--- src/rtl/clk_div_sched_if.sv ---
// Control and status bundle for the programmable clock-enable scheduler.
// The master drives the run request and the divisor offers. The slave reports
// back the handshake, the error pulse, the divisor in force and the tick/div_clk outputs.
interface clk_div_sched_if #(
  parameter int CNT_W = 8
);
  logic             enable;
  logic             cfg_valid;
  logic [CNT_W-1:0] cfg_div;
  logic             cfg_ready;
  logic             cfg_err;
  logic [CNT_W-1:0] cur_div;
  logic             tick;
  logic             div_clk;
  logic             busy;

  modport master (
    output enable, cfg_valid, cfg_div,
    input  cfg_ready, cfg_err, cur_div, tick, div_clk, busy
  );

  modport slave (
    input  enable, cfg_valid, cfg_div,
    output cfg_ready, cfg_err, cur_div, tick, div_clk, busy
  );
endinterface

--- src/rtl/clk_div_sched.sv ---
// Programmable clock-enable scheduler: one-cycle tick plus ~50% div_clk at clk/N.
// Latency: tick rises one cycle after enable is first sampled; all outputs but cfg_ready registered.
// Backpressure: cfg_ready drops while a divisor change waits for the period boundary.
module clk_div_sched #(
  parameter int CNT_W       = 8,
  parameter int DEFAULT_DIV = 2
) (
  input  logic              clk,
  input  logic              nrst,
  clk_div_sched_if.slave    bus
);

  localparam logic [CNT_W-1:0] RST_DIV = CNT_W'(DEFAULT_DIV);
  localparam logic [CNT_W-1:0] ONE     = CNT_W'(1);

  typedef enum logic [1:0] {
    OFF    = 2'd0,
    RUN    = 2'd1,
    SWITCH = 2'd2
  } state_t;

  state_t           state, nxt_state;
  logic [CNT_W-1:0] cnt, nxt_cnt;
  logic [CNT_W-1:0] cur_div, nxt_div;
  logic [CNT_W-1:0] pend_div, nxt_pend;
  logic [CNT_W:0]   nxt_half;
  logic             cfg_ready;
  logic             accept;
  logic             cfg_zero;
  logic             take_div;
  logic             boundary;
  logic             tick_q, div_clk_q, busy_q, cfg_err_q;

  // Offers are only refused while a change is already queued.
  assign cfg_ready = (state != SWITCH);
  assign accept    = bus.cfg_valid && cfg_ready;
  assign cfg_zero  = (bus.cfg_div == '0);
  assign take_div  = accept && !cfg_zero;
  // Last cycle of the current period; cur_div >= 1 so the subtract never wraps.
  assign boundary  = (state != OFF) && (cnt == (cur_div - ONE));

  // Next-state decode: divisor swaps and stops are confined to period boundaries.
  always_comb begin
    nxt_state = state;
    nxt_cnt   = cnt;
    nxt_div   = cur_div;
    nxt_pend  = pend_div;
    case (state)
      OFF: begin
        nxt_cnt = '0;
        if (take_div) nxt_div = bus.cfg_div;
        if (bus.enable) nxt_state = RUN;
      end
      RUN, SWITCH: begin
        nxt_cnt = boundary ? '0 : cnt + ONE;
        if (state == SWITCH && boundary) begin
          nxt_div   = pend_div;
          nxt_state = RUN;
        end
        if (state == RUN && take_div) begin
          nxt_pend  = bus.cfg_div;
          nxt_state = SWITCH;
        end
        // Stopping: no later boundary exists, so a divisor accepted on this
        // very cycle is applied directly instead of being left pending.
        if (boundary && !bus.enable) begin
          nxt_state = OFF;
          nxt_cnt   = '0;
          if (state == RUN && take_div) nxt_div = bus.cfg_div;
        end
      end
      default: begin
        nxt_state = OFF;
        nxt_cnt   = '0;
      end
    endcase
  end

  // High-phase length is ceil(N/2); one extra bit keeps N = 2^CNT_W-1 from wrapping.
  assign nxt_half = ({1'b0, nxt_div} + {{CNT_W{1'b0}}, 1'b1}) >> 1;

  // State, counter and registered outputs, all derived from the next-cycle values.
  always_ff @(posedge clk or negedge nrst) begin
    if (!nrst) begin
      state     <= OFF;
      cnt       <= '0;
      cur_div   <= RST_DIV;
      pend_div  <= '0;
      tick_q    <= 1'b0;
      div_clk_q <= 1'b0;
      busy_q    <= 1'b0;
      cfg_err_q <= 1'b0;
    end else begin
      state     <= nxt_state;
      cnt       <= nxt_cnt;
      cur_div   <= nxt_div;
      pend_div  <= nxt_pend;
      tick_q    <= (nxt_state != OFF) && (nxt_cnt == '0);
      div_clk_q <= (nxt_state != OFF) && ({1'b0, nxt_cnt} < nxt_half);
      busy_q    <= (nxt_state != OFF);
      cfg_err_q <= accept && cfg_zero;
    end
  end

  assign bus.cfg_ready = cfg_ready;
  assign bus.cfg_err   = cfg_err_q;
  assign bus.cur_div   = cur_div;
  assign bus.tick      = tick_q;
  assign bus.div_clk   = div_clk_q;
  assign bus.busy      = busy_q;

endmodule

--- src/flat_wrapper.sv ---
// flat-port wrapper written by rule: the top's interface ports become plain ports
module clk_div_sched_flat 
#(
  parameter int CNT_W       = 8,
  parameter int DEFAULT_DIV = 2
)
  (clk, nrst, bus_enable, bus_cfg_valid, bus_cfg_div, bus_cfg_ready, bus_cfg_err, bus_cur_div, bus_tick, bus_div_clk, bus_busy);
  clk_div_sched_if #(.CNT_W(CNT_W)) bus_i ();
  input  logic clk;
  input  logic nrst;
  input wire logic [$bits(bus_i.enable)-1:0] bus_enable;
  input wire logic [$bits(bus_i.cfg_valid)-1:0] bus_cfg_valid;
  input wire logic [$bits(bus_i.cfg_div)-1:0] bus_cfg_div;
  output wire logic [$bits(bus_i.cfg_ready)-1:0] bus_cfg_ready;
  output wire logic [$bits(bus_i.cfg_err)-1:0] bus_cfg_err;
  output wire logic [$bits(bus_i.cur_div)-1:0] bus_cur_div;
  output wire logic [$bits(bus_i.tick)-1:0] bus_tick;
  output wire logic [$bits(bus_i.div_clk)-1:0] bus_div_clk;
  output wire logic [$bits(bus_i.busy)-1:0] bus_busy;
  assign bus_i.enable = bus_enable;
  assign bus_i.cfg_valid = bus_cfg_valid;
  assign bus_i.cfg_div = bus_cfg_div;
  assign bus_cfg_ready = bus_i.cfg_ready;
  assign bus_cfg_err = bus_i.cfg_err;
  assign bus_cur_div = bus_i.cur_div;
  assign bus_tick = bus_i.tick;
  assign bus_div_clk = bus_i.div_clk;
  assign bus_busy = bus_i.busy;
  clk_div_sched #(.CNT_W(CNT_W), .DEFAULT_DIV(DEFAULT_DIV)) u_core (.clk(clk), .nrst(nrst), .bus(bus_i));
endmodule
--- config.mk ---
export PLATFORM = ihp-sg13g2
export DESIGN_NAME = clk_div_sched_flat
export DESIGN_NICKNAME = d
export VERILOG_FILES = /design/src/rtl/clk_div_sched_if.sv /design/src/rtl/clk_div_sched.sv /design/src/flat_wrapper.sv
export SDC_FILE = /design/constraint.sdc
export NUM_CORES = 1
export LEC_CHECK = 0
export ABC_AREA = 1
export BUFFER_PORTS_ARGS = -buffer_cell sg13g2_buf_2
export CAP_MARGIN = 10
export CORE_ASPECT_RATIO = 1.25
export CORE_MARGIN = 20
export CORE_UTILIZATION = 59
export CTS_BUF_LIST = sg13g2_buf_16
export DETAILED_ROUTE_END_ITERATION = 6
export PLACE_DENSITY = 0.91
export SYNTH_ARGS = -nofsm -noshare
export SYNTH_HDL_FRONTEND = slang
export SYNTH_SLANG_ARGS = --single-unit
--- constraint.sdc ---
create_clock -name clk -period 2.3 [get_ports clk]
set_input_delay 0.115 -clock clk [delete_from_list [all_inputs] [get_ports clk]]
set_output_delay 0.115 -clock clk [all_outputs]
set_load 0.005 [all_outputs]
# Word level (Yosys, flattened, before mapping)
# Cells that the tools add are included.
classes:
  add_sub_neg: 3
  n_mul: 0
  div: 0
  order_cmp: 1
  n_eq_ne: 4
  n_shift: 0
  n_mux: 13
  bitwise: 0
  reduce_logical: 18
op_table:
  columns: ["operator", "count"]
  rows:
  - ["$mux W8", 7]
  - ["$logic_not A8 Y1", 2]
  - ["$pmux W8 S2", 1]
  - ["$add A8 B1 Y9 const B", 1]
  - ["$logic_and A1 B1 Y1", 9]
  - ["$add A8 B1 Y8 const B", 1]
  - ["$eq A8 B8 Y1", 1]
  - ["$lt A8 B8 Y1", 1]
  - ["$mux W2", 4]
  - ["$sub A8 B1 Y8 const B", 1]
  - ["$pmux W2 S2", 1]
  - ["$reduce_bool A2 Y1", 2]
  - ["$eq A2 B1 Y1 const B", 1]
  - ["$eq A2 B2 Y1 const B", 1]
  - ["$logic_not A1 Y1", 2]
  - ["$logic_not A2 Y1", 1]
  - ["$ne A2 B2 Y1 const B", 1]
  - ["$reduce_and A2 Y1", 1]
  - ["$reduce_or A2 Y1", 1]
totals:
  register_bits: 30
  latchBits: 0
  ram_bits: 0
  mem_bits_ro: 0
  input_bits: 12
  out_inout_bits: 13
  elab_cells: 47
  mem_count: 0

# Longest topological paths before layout
# Gate-level depths: netlist (run 1).
logic_depth:
  depth_word: 11
  mapped_depth: 27
  ltp_nobuf: 26

# Least setup slack after synthesis (run 1)
# Ideal clock, no wire load.
synth_timing:
  path_kind: "register -> register"
  from: "reg u_core.cur_div[1] (netlist: u_core.bus.cur_div[1])"
  to: "reg u_core.div_clk_q (netlist: u_core.bus.div_clk)"
  arrival_time_ns: 1.871
  slack_ns: 0.307
  path_stages_with_launch: 24
  n_path_buf: 1
  synth_period_minus_slack_ns: 1.993
  cell_sequence: "dfrbpq_1 -> inv_4 -> nor3_2 -> nand3_1 -> nand2_1 -> xnor2_1 -> nand2_1 -> nor2_2 -> nand3_1 -> buf_4 -> nand2_1 -> nand3_1 -> nand2_2 -> nand2_2 -> nand2_2 -> nand3_1 -> nor2b_2 -> nand3_1 -> nand2_1 -> nor2b_1 -> nor2b_2 -> nand2_2 -> nand2_2 -> a21oi_2"
synth_via:
  elab_chain_cells: 11
  word_cells_on_any_way: 21
synth_lines:
  columns: ["item", "line_no", "rtl"]
  rows:
  - ["from (decl)", "clk_div_sched.sv:24", "logic [CNT_W-1:0] cur_div, nxt_div;"]
  - ["from (signal assigned)", "clk_div_sched.sv:96", "cur_div <= nxt_div;"]
  - ["$sub A8 B1 Y8 (*)", "clk_div_sched.sv:40", "assign boundary = (state != OFF) && (cnt == (cur_div - ONE));"]
  - ["$eq A8 B8 Y1 (*)", "clk_div_sched.sv:40", null]
  - ["$logic_and A1 B1 Y1 (*)", "clk_div_sched.sv:40", null]
  - ["$logic_and A1 B1 Y1", "clk_div_sched.sv:56", "if (state == SWITCH && boundary) begin"]
  - ["$mux W8", "clk_div_sched.sv:56", null]
  - ["$mux W8", "clk_div_sched.sv:69", "if (state == RUN && take_div) nxt_div = bus.cfg_div;"]
  - ["$mux W8 (*)", "clk_div_sched.sv:66", "if (boundary && !bus.enable) begin"]
  - ["$pmux W8 S2 (*)", "clk_div_sched.sv:48", "case (state)"]
  - ["named net u_core.nxt_div[2]", "clk_div_sched.sv:24", null]
  - ["$add A8 B1 Y9 (*)", "clk_div_sched.sv:80", "assign nxt_half = ({1'b0, nxt_div} + {{CNT_W{1'b0}}, 1'b1}) >> 1;"]
  - ["$lt A8 B8 Y1 (*)", "clk_div_sched.sv:99", "div_clk_q <= (nxt_state != OFF) && ({1'b0, nxt_cnt} < nxt_half);"]
  - ["$logic_and A1 B1 Y1 (*)", "clk_div_sched.sv:99", null]
  - ["to (signal assigned)", "clk_div_sched.sv:99", null]
  - ["to (decl)", "clk_div_sched.sv:32", "logic tick_q, div_clk_q, busy_q, cfg_err_q;"]
# The timed path passes the listed nets; every way through them passes the cells marked *.
# A chain may end at the register's enable or synchronous reset.

# Worst setup path after layout (run 1)
# Same ends and word-level chain as after synthesis.

==> results of run 1 <==
[cell families after synthesis]
kind of cell    count (synthesis)  synth area share
xor+xnor                        7            0.0273
buf+inv                        53            0.0873
flops                          30             0.395
compound gates                 40             0.106
simple gates                  168             0.384
[synthesized netlist by cell type]
cell	count	area share
inv_4	2	0.0059
nand2_1	69	0.13
xnor2_1	5	0.020
nor3_2	2	0.0088
xor2_1	2	0.0078
nand4_1	8	0.023
buf_4	2	0.0078
nand2b_2	2	0.0078
a21oi_2	3	0.012
a22oi_1	7	0.020
o21ai_1	13	0.032
buf_1	1	0.0020
and2_1	2	0.0049
nand3_1	20	0.049
nor2_2	5	0.015
a21o_1	1	0.0034
nand2b_1	6	0.015
dfrbpq_1	30	0.40
inv_1	45	0.066
a21oi_1	16	0.039
nor2b_1	2	0.0049
nor2b_2	2	0.0068
nor2_1	29	0.057
nor4_1	3	0.0088
nor3_1	8	0.020
nand3b_1	1	0.0034
nand2_2	9	0.026
inv_2	3	0.0059
[repair_timing]
item | in CTS | in global routing
resized for setup | 6 | 14
pin swaps | 6 | 17
setup endpoints to repair | 1 | 1
gates cloned | 0 | 0
setup buffers | 8 | 16
[registers in the layout (all words and copies together), names as in the netlist]
| signal | cells |
|---|---|
| u_core.bus.cur_div | 8 |
| u_core.bus.cfg_err | 1 |
| u_core.bus.div_clk | 1 |
| u_core.state | 2 |
| u_core.bus.tick | 1 |
| u_core.bus.busy | 1 |
| u_core.cnt | 8 |
| u_core.pend_div | 8 |
[worst paths after layout]
kind | startpoint | end | slack, ps | cells after the start
setup / recovery | u_core.bus.cur_div[1] | u_core.bus.div_clk | -150 | 23
hold / removal | bus_cfg_valid | u_core.bus.cfg_err | 150 | 3
setup reg to reg | u_core.bus.cur_div[1] | u_core.bus.div_clk | -150 | 23
hold reg to reg | u_core.pend_div[0] | u_core.pend_div[0] | 300 | 2
max in group asynchronous | nrst | u_core.bus.tick | 1600 | 3
min in group asynchronous | nrst | u_core.bus.cur_div[0] | 190 | 1
[cell usage in the layout (no fill, tap or decap), types with 2 or more instances in the layout]
master    Yosys  routed
inv_2         3       4
nor3_2        2       2
nand2_1      69      64
nand3_1      20      20
and2_1        2       2
buf_16        0       9
nand4_1       8       8
o21ai_1      13      13
a21oi_1      16      13
nor2_1       29      28
inv_4         2       2
nand2b_1      6       5
nor2_2        5       6
a21oi_2       3       6
dfrbpq_1     30      27
nor4_1        3       3
nand2b_2      2       3
inv_1        45      46
nor3_1        8       8
xor2_1        2       2
xnor2_1       5       5
nor2b_2       2       2
nor2b_1       2       2
a22oi_1       7       7
buf_2         0      30
dfrbpq_2      0       3
buf_1         1      33
nand2_2       9      14
[worst register-to-register path, stage by stage, from the launching register on]
cell,delay (ps)
dfrbpq_2,210
buf_2,90
nand2_2,60
nor3_2,140
nand3_1,190
nor2_1,110
a21oi_2,50
nor2_2,140
nand3_1,150
buf_1,110
buf_1,120
inv_2,90
nand2_1,60
nand3_1,60
a21oi_1,80
nand2b_2,160
nand4_1,80
buf_1,90
nand2_1,50
a21oi_1,70
nand2_1,80
nand2_2,50
nand2_2,40
a21oi_2,50
[stage by stage]
stage,worst slack [ps],instance area (um2)
after global placement,-57.2,4010
after global routing,-284,4660
after floorplan,307,3720
final,-149,4660
after CTS,5.40,4510
after detailed placement,-148,4010
[report_power, final]
part / total, mW / internal [mW] / switching [mW]
clock: 0.765 / 0.569 / 0.196
sequential: 1.08 / 0.981 / 0.0982
combinational: 1.28 / 0.484 / 0.799
total: 3.13 / 2.03 / 1.09
[area by class of cell]
class | count | share of cell area
multi-input combinational | 215 | 0.422
clock inverter | 2 | 0.00233
inverter | 50 | 0.0622
sequential | 30 | 0.316
clock buffer | 9 | 0.0875
timing repair buffer | 63 | 0.110
[routing by layer]
metal   vias to the layer above  track usage  share of wire
Metal5                        -            0         0.0041
Metal1                     1119            -              -
Metal3                      190        0.101           0.35
Metal2                     1118        0.227           0.50
Metal4                       12      0.00974           0.15
==> results.rst, run 1 <==
.. list-table::
   :header-rows: 1

   * - Metric
     - Value
   * - Placeable Area
     - 5870 um2
   * - Die Footprint
     - approximately 14000 um2
   * - Metal2 Wirelength
     - ~4400 um
   * - Post-synthesis net count
     - between 300 and 400
   * - Gp weighted congestion
     - 0.505
   * - Post-Syn Instances
     - approximately 300
   * - TritonCTS clock tree
     - built
   * - Area taken by multi-input logic gates
     - 1970 um2
   * - Final number of hold-violating endpoints
     - 0
   * - Antenna diodes
     - 0
   * - Detailed placement HPWL
     - 5820 um
   * - Buffers on Ports
     - 24
   * - Final Worst Setup Slack
     - -149 ps
   * - Number of max-capacitance violations reported
     - 0
   * - Maximum level of the CTS H-tree
     - 3
   * - Deepest clock path buffer count
     - 2
   * - Slowest CP cell
     - dfrbpq_2
   * - Crit-path max FO
     - 6
   * - Remaining routing DRC violations
     - 0
   * - Sequential-to-total area share from yosys stat
     - 0.395
   * - Via-per-instance ratio
     - 6.61
   * - Via Count
     - 2439
   * - Register area
     - between 1000 and 1500 um2
   * - Category of the most critical setup path
     - reg2reg
   * - Clock slew at reported path FFs
     - 20 ps
   * - Boundary Pins
     - 25
   * - Congestion Overflow GR
     - 0
   * - Delay-heaviest family, CP
     - simple AND/OR/NAND/NOR gates
   * - Proportion of layout cells with a drive suffix above 1
     - 0.220
   * - Transition time at the pin with the least slew margin
     - 282 ps
   * - Clock latency at the later pin of the worst-skew pair
     - between 150 and 200 ps
   * - Number of hold buffers added after CTS
     - 0
   * - Num CTS Buffers
     - 9
   * - Static leakage power
     - 118 nW
   * - Final number of setup-violating endpoints
     - 1
   * - Routed length per instance
     - 24.2 um
   * - Required arrival time at the worst endpoint
     - 2330 ps
   * - Metal3 wirelength from detailed routing
     - 3170 um
   * - Run status
     - finished, violations left
   * - Kind of path behind the tightest hold check
     - in2reg
   * - Failing checks
     - setup timing
   * - Final clock skew
     - 1.95 ps
   * - Average footprint of a synthesized cell
     - 12.5 um2
   * - Fin. max-slew vios
     - 0
   * - Number of max-fanout violations in the final report
     - 0
   * - First-pass DRT Iterations
     - 4
   * - DRT antenna net count
     - 0
   * - Clock tree root buffer cell
     - buf_16
   * - Aggregate negative setup slack
     - -149 ps
   * - Count of placed standard cells in the final layout, fillers left out
     - roughly 370
   * - Final #Nets
     - 381
   * - Metal4 WL post-DR
     - between 1000 and 1500 um
   * - Largest net degree at the start of global routing
     - 9
   * - Tightest hold margin
     - 152 ps
   * - Share of the core filled with cells
     - 0.795
   * - Worst vdd ir
     - 0.00504 V
   * - Post-synth design cell area
     - 3720 um2
   * - Slew headroom
     - 0.888
   * - Post-route minimum period
     - 2450 ps
   * - Synth Register Bits
     - 30
   * - Number of warnings issued by yosys
     - 1
   * - Total global routing track utilization
     - 0.0793
   * - Die height
     - about 130 um
   * - Signed area change from the synthesized netlist to the final layout
     - 25.4%
   * - Initial standard-cell utilization of the core
     - 0.634
   * - First-pass GRT wire length
     - around 13000 um
   * - Tap Cells
     - 0
   * - Unique cell type count in the Yosys netlist
     - 28
   * - Overall routed net length
     - 8930 um
   * - Placed cells
     - 334
   * - FILL cells
     - 210
   * - Fmax
     - 408 MHz
   * - Via count of the first global-routing pass
     - 2089
   * - RSZ-0062 raised after global routing
     - true
   * - Critical path, cell by cell
     - buf_2 > nand2_2 > nor3_2 > nand3_1 > nor2_1 > a21oi_2 > nor2_2 > nand3_1 > buf_1 > buf_1 > inv_2 > nand2_1 > nand3_1 > a21oi_1 > nand2b_2 > nand4_1 > buf_1 > nand2_1 > a21oi_1 > nand2_1 > nand2_2 > nand2_2 > a21oi_2
   * - Period Utilization, post-route
     - 1.06
   * - Total clock sinks
     - 30
   * - Crit path capture type
     - flop
   * - Site Rows
     - 22
   * - Overall power of the completed layout
     - 3.13 mW
   * - CP peak stage delay
     - 210 ps
   * - Arrival time at the worst endpoint
     - 2480 ps
   * - 1st-iter DRT viols
     - 185
   * - Die Width
     - ~110 um
   * - Sort of element at the start of the critical path
     - flop
   * - Number of buffers and inverters on the critical path
     - 5
   * - Total power density per cell area
     - 670 nW/um2
   * - Antenna violations before repair
     - 0
(Power assumes the default switching activity.)
==> run 2, diff against run 1 <==
==> constraint.sdc (replaced) <==
create_clock -name clk -period 2.3 [get_ports clk]
set_input_delay 0.575 -clock clk [delete_from_list [all_inputs] [get_ports clk]]
set_output_delay 0.575 -clock clk [all_outputs]
set_load 0.005 [all_outputs]
==> run 2 against run 1 <==
  * The run still ends with setup timing unresolved
  * First-iteration DRC count rose by 17%
  * Non-clock buffer count rose by 18
  * Maximum frequency barely moved
  * Critical path depth fell by 3
  * Die area did not move
  * Design area rose by 4.0%
  * Sequential power barely moved
  * Clock power rose by 1%
  * Critical path type is now in2reg
==> results.rst, run 2 (synthesized netlist as in run 1, its figures left out) <==
.. list-table::
   :header-rows: 1

   * - Metric
     - Value
   * - Run status
     - finished, violations left (unchanged)
   * - Failing checks
     - setup timing (unchanged)
   * - Number of max-fanout violations in the final report
     - 0 (unchanged)
   * - Clock share of power
     - 0.233 (was 0.245)
   * - Arrival time at the worst endpoint
     - 2490 ps (was 2480 ps)
   * - Overall routed net length
     - 10900 um (was 8930 um)
   * - Via count of the first global-routing pass
     - 2197 (was 2089)
   * - 1st-iter DRT viols
     - 216 (was 185)
   * - DRT antenna net count
     - 0 (unchanged)
   * - Via-per-instance ratio
     - 6.75 (was 6.61)
   * - Clock latency at the later pin of the worst-skew pair
     - 160 ps (about the same)
   * - Antenna diodes
     - 0 (unchanged)
   * - Congestion Overflow GR
     - 0 (unchanged)
   * - Required arrival time at the worst endpoint
     - 2330 ps (about the same)
   * - Worst vdd ir
     - 0.00654 V (was 0.00504 V)
   * - Final number of hold-violating endpoints
     - 0 (unchanged)
   * - Highest-count cells in the layout ignoring fill and taps
     - nand2_1, buf_1, inv_1, buf_2 (was nand2_1, inv_1, buf_1, buf_2, nor2_1)
   * - Biggest regs
     - u_core.bus.cur_div: 8 flops, u_core.cnt: 8 flops, u_core.pend_div: 8 flops (unchanged)
   * - Clock slew at reported path FFs
     - 20 ps (about the same)
   * - Fmax
     - 408 MHz (about the same)
   * - Crit-path max FO
     - 5 (was 6)
   * - Kind of path behind the tightest hold check
     - reg2reg (was in2reg)
   * - Crit path capture type
     - flop (unchanged)
   * - Aggregate negative setup slack
     - -151 ps (was -149 ps)
   * - Clock tree root buffer cell
     - buf_16 (unchanged)
   * - Detailed placement HPWL
     - 6390 um (was 5820 um)
   * - Signed area change from the synthesized netlist to the final layout
     - 30.5% (was 25.4%)
   * - Gate power share
     - 0.437 (was 0.410)
   * - Category of the most critical setup path
     - in2reg (was reg2reg)
   * - Proportion of layout cells with a drive suffix above 1
     - 0.230 (was 0.220)
   * - RSZ-0062 raised after global routing
     - true (unchanged)
   * - Antenna violations before repair
     - 0 (unchanged)
   * - Site Rows
     - 22 (unchanged)
   * - Worst-case setup slack after placement
     - -97.4 ps (was -148 ps)
   * - Boundary Pins
     - 25 (unchanged)
   * - Total global routing track utilization
     - 0.0896 (was 0.0793)
   * - Die Width
     - 111 um (unchanged)
   * - Final number of setup-violating endpoints
     - 1 (unchanged)
   * - TritonCTS clock tree
     - built (unchanged)
   * - First-pass GRT wire length
     - 14000 um (was 12600 um)
   * - Initial standard-cell utilization of the core
     - 0.634 (unchanged)
   * - Maximum level of the CTS H-tree
     - 3 (unchanged)
   * - Sort of element at the start of the critical path
     - input port (was flop)
   * - Placeable Area
     - 5870 um2 (unchanged)
   * - Remaining routing DRC violations
     - 0 (unchanged)
   * - Post-DP Area
     - 4220 um2 (was 4010 um2)
   * - Internal power
     - 2.09 mW (was 2.03 mW)
   * - Sequential power share
     - 0.330 (was 0.345)
   * - Slew headroom
     - 0.883 (was 0.888)
   * - Commonest non-fill, non-tap cell in the layout
     - nand2_1 (unchanged)
   * - Total clock sinks
     - 30 (unchanged)
   * - Net switching fraction of the power
     - 0.370 (was 0.350)
   * - Buffers on Ports
     - 24 (unchanged)
   * - Net switching power figure
     - 1.23 mW (was 1.09 mW)
   * - Period Utilization, post-route
     - 1.07 (was 1.06)
   * - Total power density per cell area
     - 683 nW/um2 (was 670 nW/um2)
   * - Routed length per instance
     - 28.1 um (was 24.2 um)
   * - First-pass DRT Iterations
     - 5 (was 4)
   * - Final #Nets
     - 399 (was 381)
   * - Num CTS Buffers
     - 9 (unchanged)
   * - Tap Cells
     - 0 (unchanged)
   * - Via Count
     - 2614 (was 2439)
   * - Design area
     - 4850 um2 (was 4660 um2)
   * - Number of max-capacitance violations reported
     - 0 (unchanged)
   * - Final clock skew
     - 4.33 ps (was 1.95 ps)
   * - Final Worst Setup Slack
     - -151 ps (was -149 ps)
   * - Die Footprint
     - 14300 um2 (unchanged)
   * - Fin. max-slew vios
     - 0 (unchanged)
   * - Die height
     - 129 um (unchanged)
   * - Largest net degree at the start of global routing
     - 9 (unchanged)
   * - Gp weighted congestion
     - 0.489 (was 0.505)
   * - Overall power of the completed layout
     - 3.32 mW (was 3.13 mW)
   * - Number of hold buffers added after CTS
     - 0 (unchanged)
   * - Post-route minimum period
     - 2450 ps (about the same)
   * - Deepest clock path buffer count
     - 2 (unchanged)
   * - Transition time at the pin with the least slew margin
     - 295 ps (was 282 ps)
   * - Static leakage power
     - 112 nW (was 118 nW)
run 2: cell count changes in the layout (fill, tap and decap cells not counted), sizes merged:
| cell | change |
|---|---|
| buf | +18 |
run 2: final timing paths:
check                                            from                    end  slack (ps)  cells past startpoint
min in group asynchronous                        nrst  u_core.bus.cur_div[2]         620                      1
max in group asynchronous                        nrst        u_core.bus.tick        1100                      3
worst max register to register  u_core.bus.cur_div[2]     u_core.bus.div_clk        -140                     23
worst max-delay path                   bus_cfg_div[3]     u_core.bus.div_clk        -150                     20
worst min-delay path               u_core.pend_div[3]     u_core.pend_div[3]         310                      2
worst min register to register     u_core.pend_div[3]     u_core.pend_div[3]         310                      2
run 2: final cells by class:
cell class	instances	area, um2
multi-input combinational	215	1990
sequential	30	1480
fill	190	1010
timing repair buffer	81	673
clock buffer	9	408
inverter	50	294
clock inverter	2	10.9
run 2: power groups by stage:
stage,clock network [mW],registers [mW],logic [mW]
3_3_place_gp,0,1.07,1.13
4_1_cts,0.768,1.08,1.25
3_5_place_dp,0,1.08,1.18
5_1_grt,0.787,1.11,1.56
2_1_floorplan,0,1.06,0.783
6_report,0.773,1.09,1.45
run 2: critical path: stages:
cell and delay (ps):
buf_2 60, nor4_1 50, and2_1 90, nor2_1 80
nand2_1 120, nor2_1 150, nand4_1 200, buf_8 130
nand3_1 80, nand2_1 90, nand2_1 70, nand2_2 80
nor2_2 90, nand4_1 170, nand2b_1 110, buf_1 90
a21oi_1 70, a21oi_2 80, nand2_2 60, a21oi_2 50
run 2: what timing repair did:
action | in CTS | in global routing
setup buffers | 6 | 9
endpoints found under the setup margin | 1 | 1
pin swaps | 8 | 22
resized for setup | 8 | 20
run 2: metal layers:
layer / track usage / vias up / routed length, um
Metal1: - / 1155 / -
Metal2: 0.273 / 1154 / 4970
Metal3: 0.107 / 295 / 3620
Metal4: 0.00487 / 10 / 2270
Metal5: 0 / - / 15
run 2: metrics by stage:
step	utilization	hold WS, ps	std cells
finish	0.827	308	387
global route	0.827	312	387
CTS	0.802	292	378
detailed placement	0.720	286	361
global placement	0.720	281	361
floorplan	-	268	298
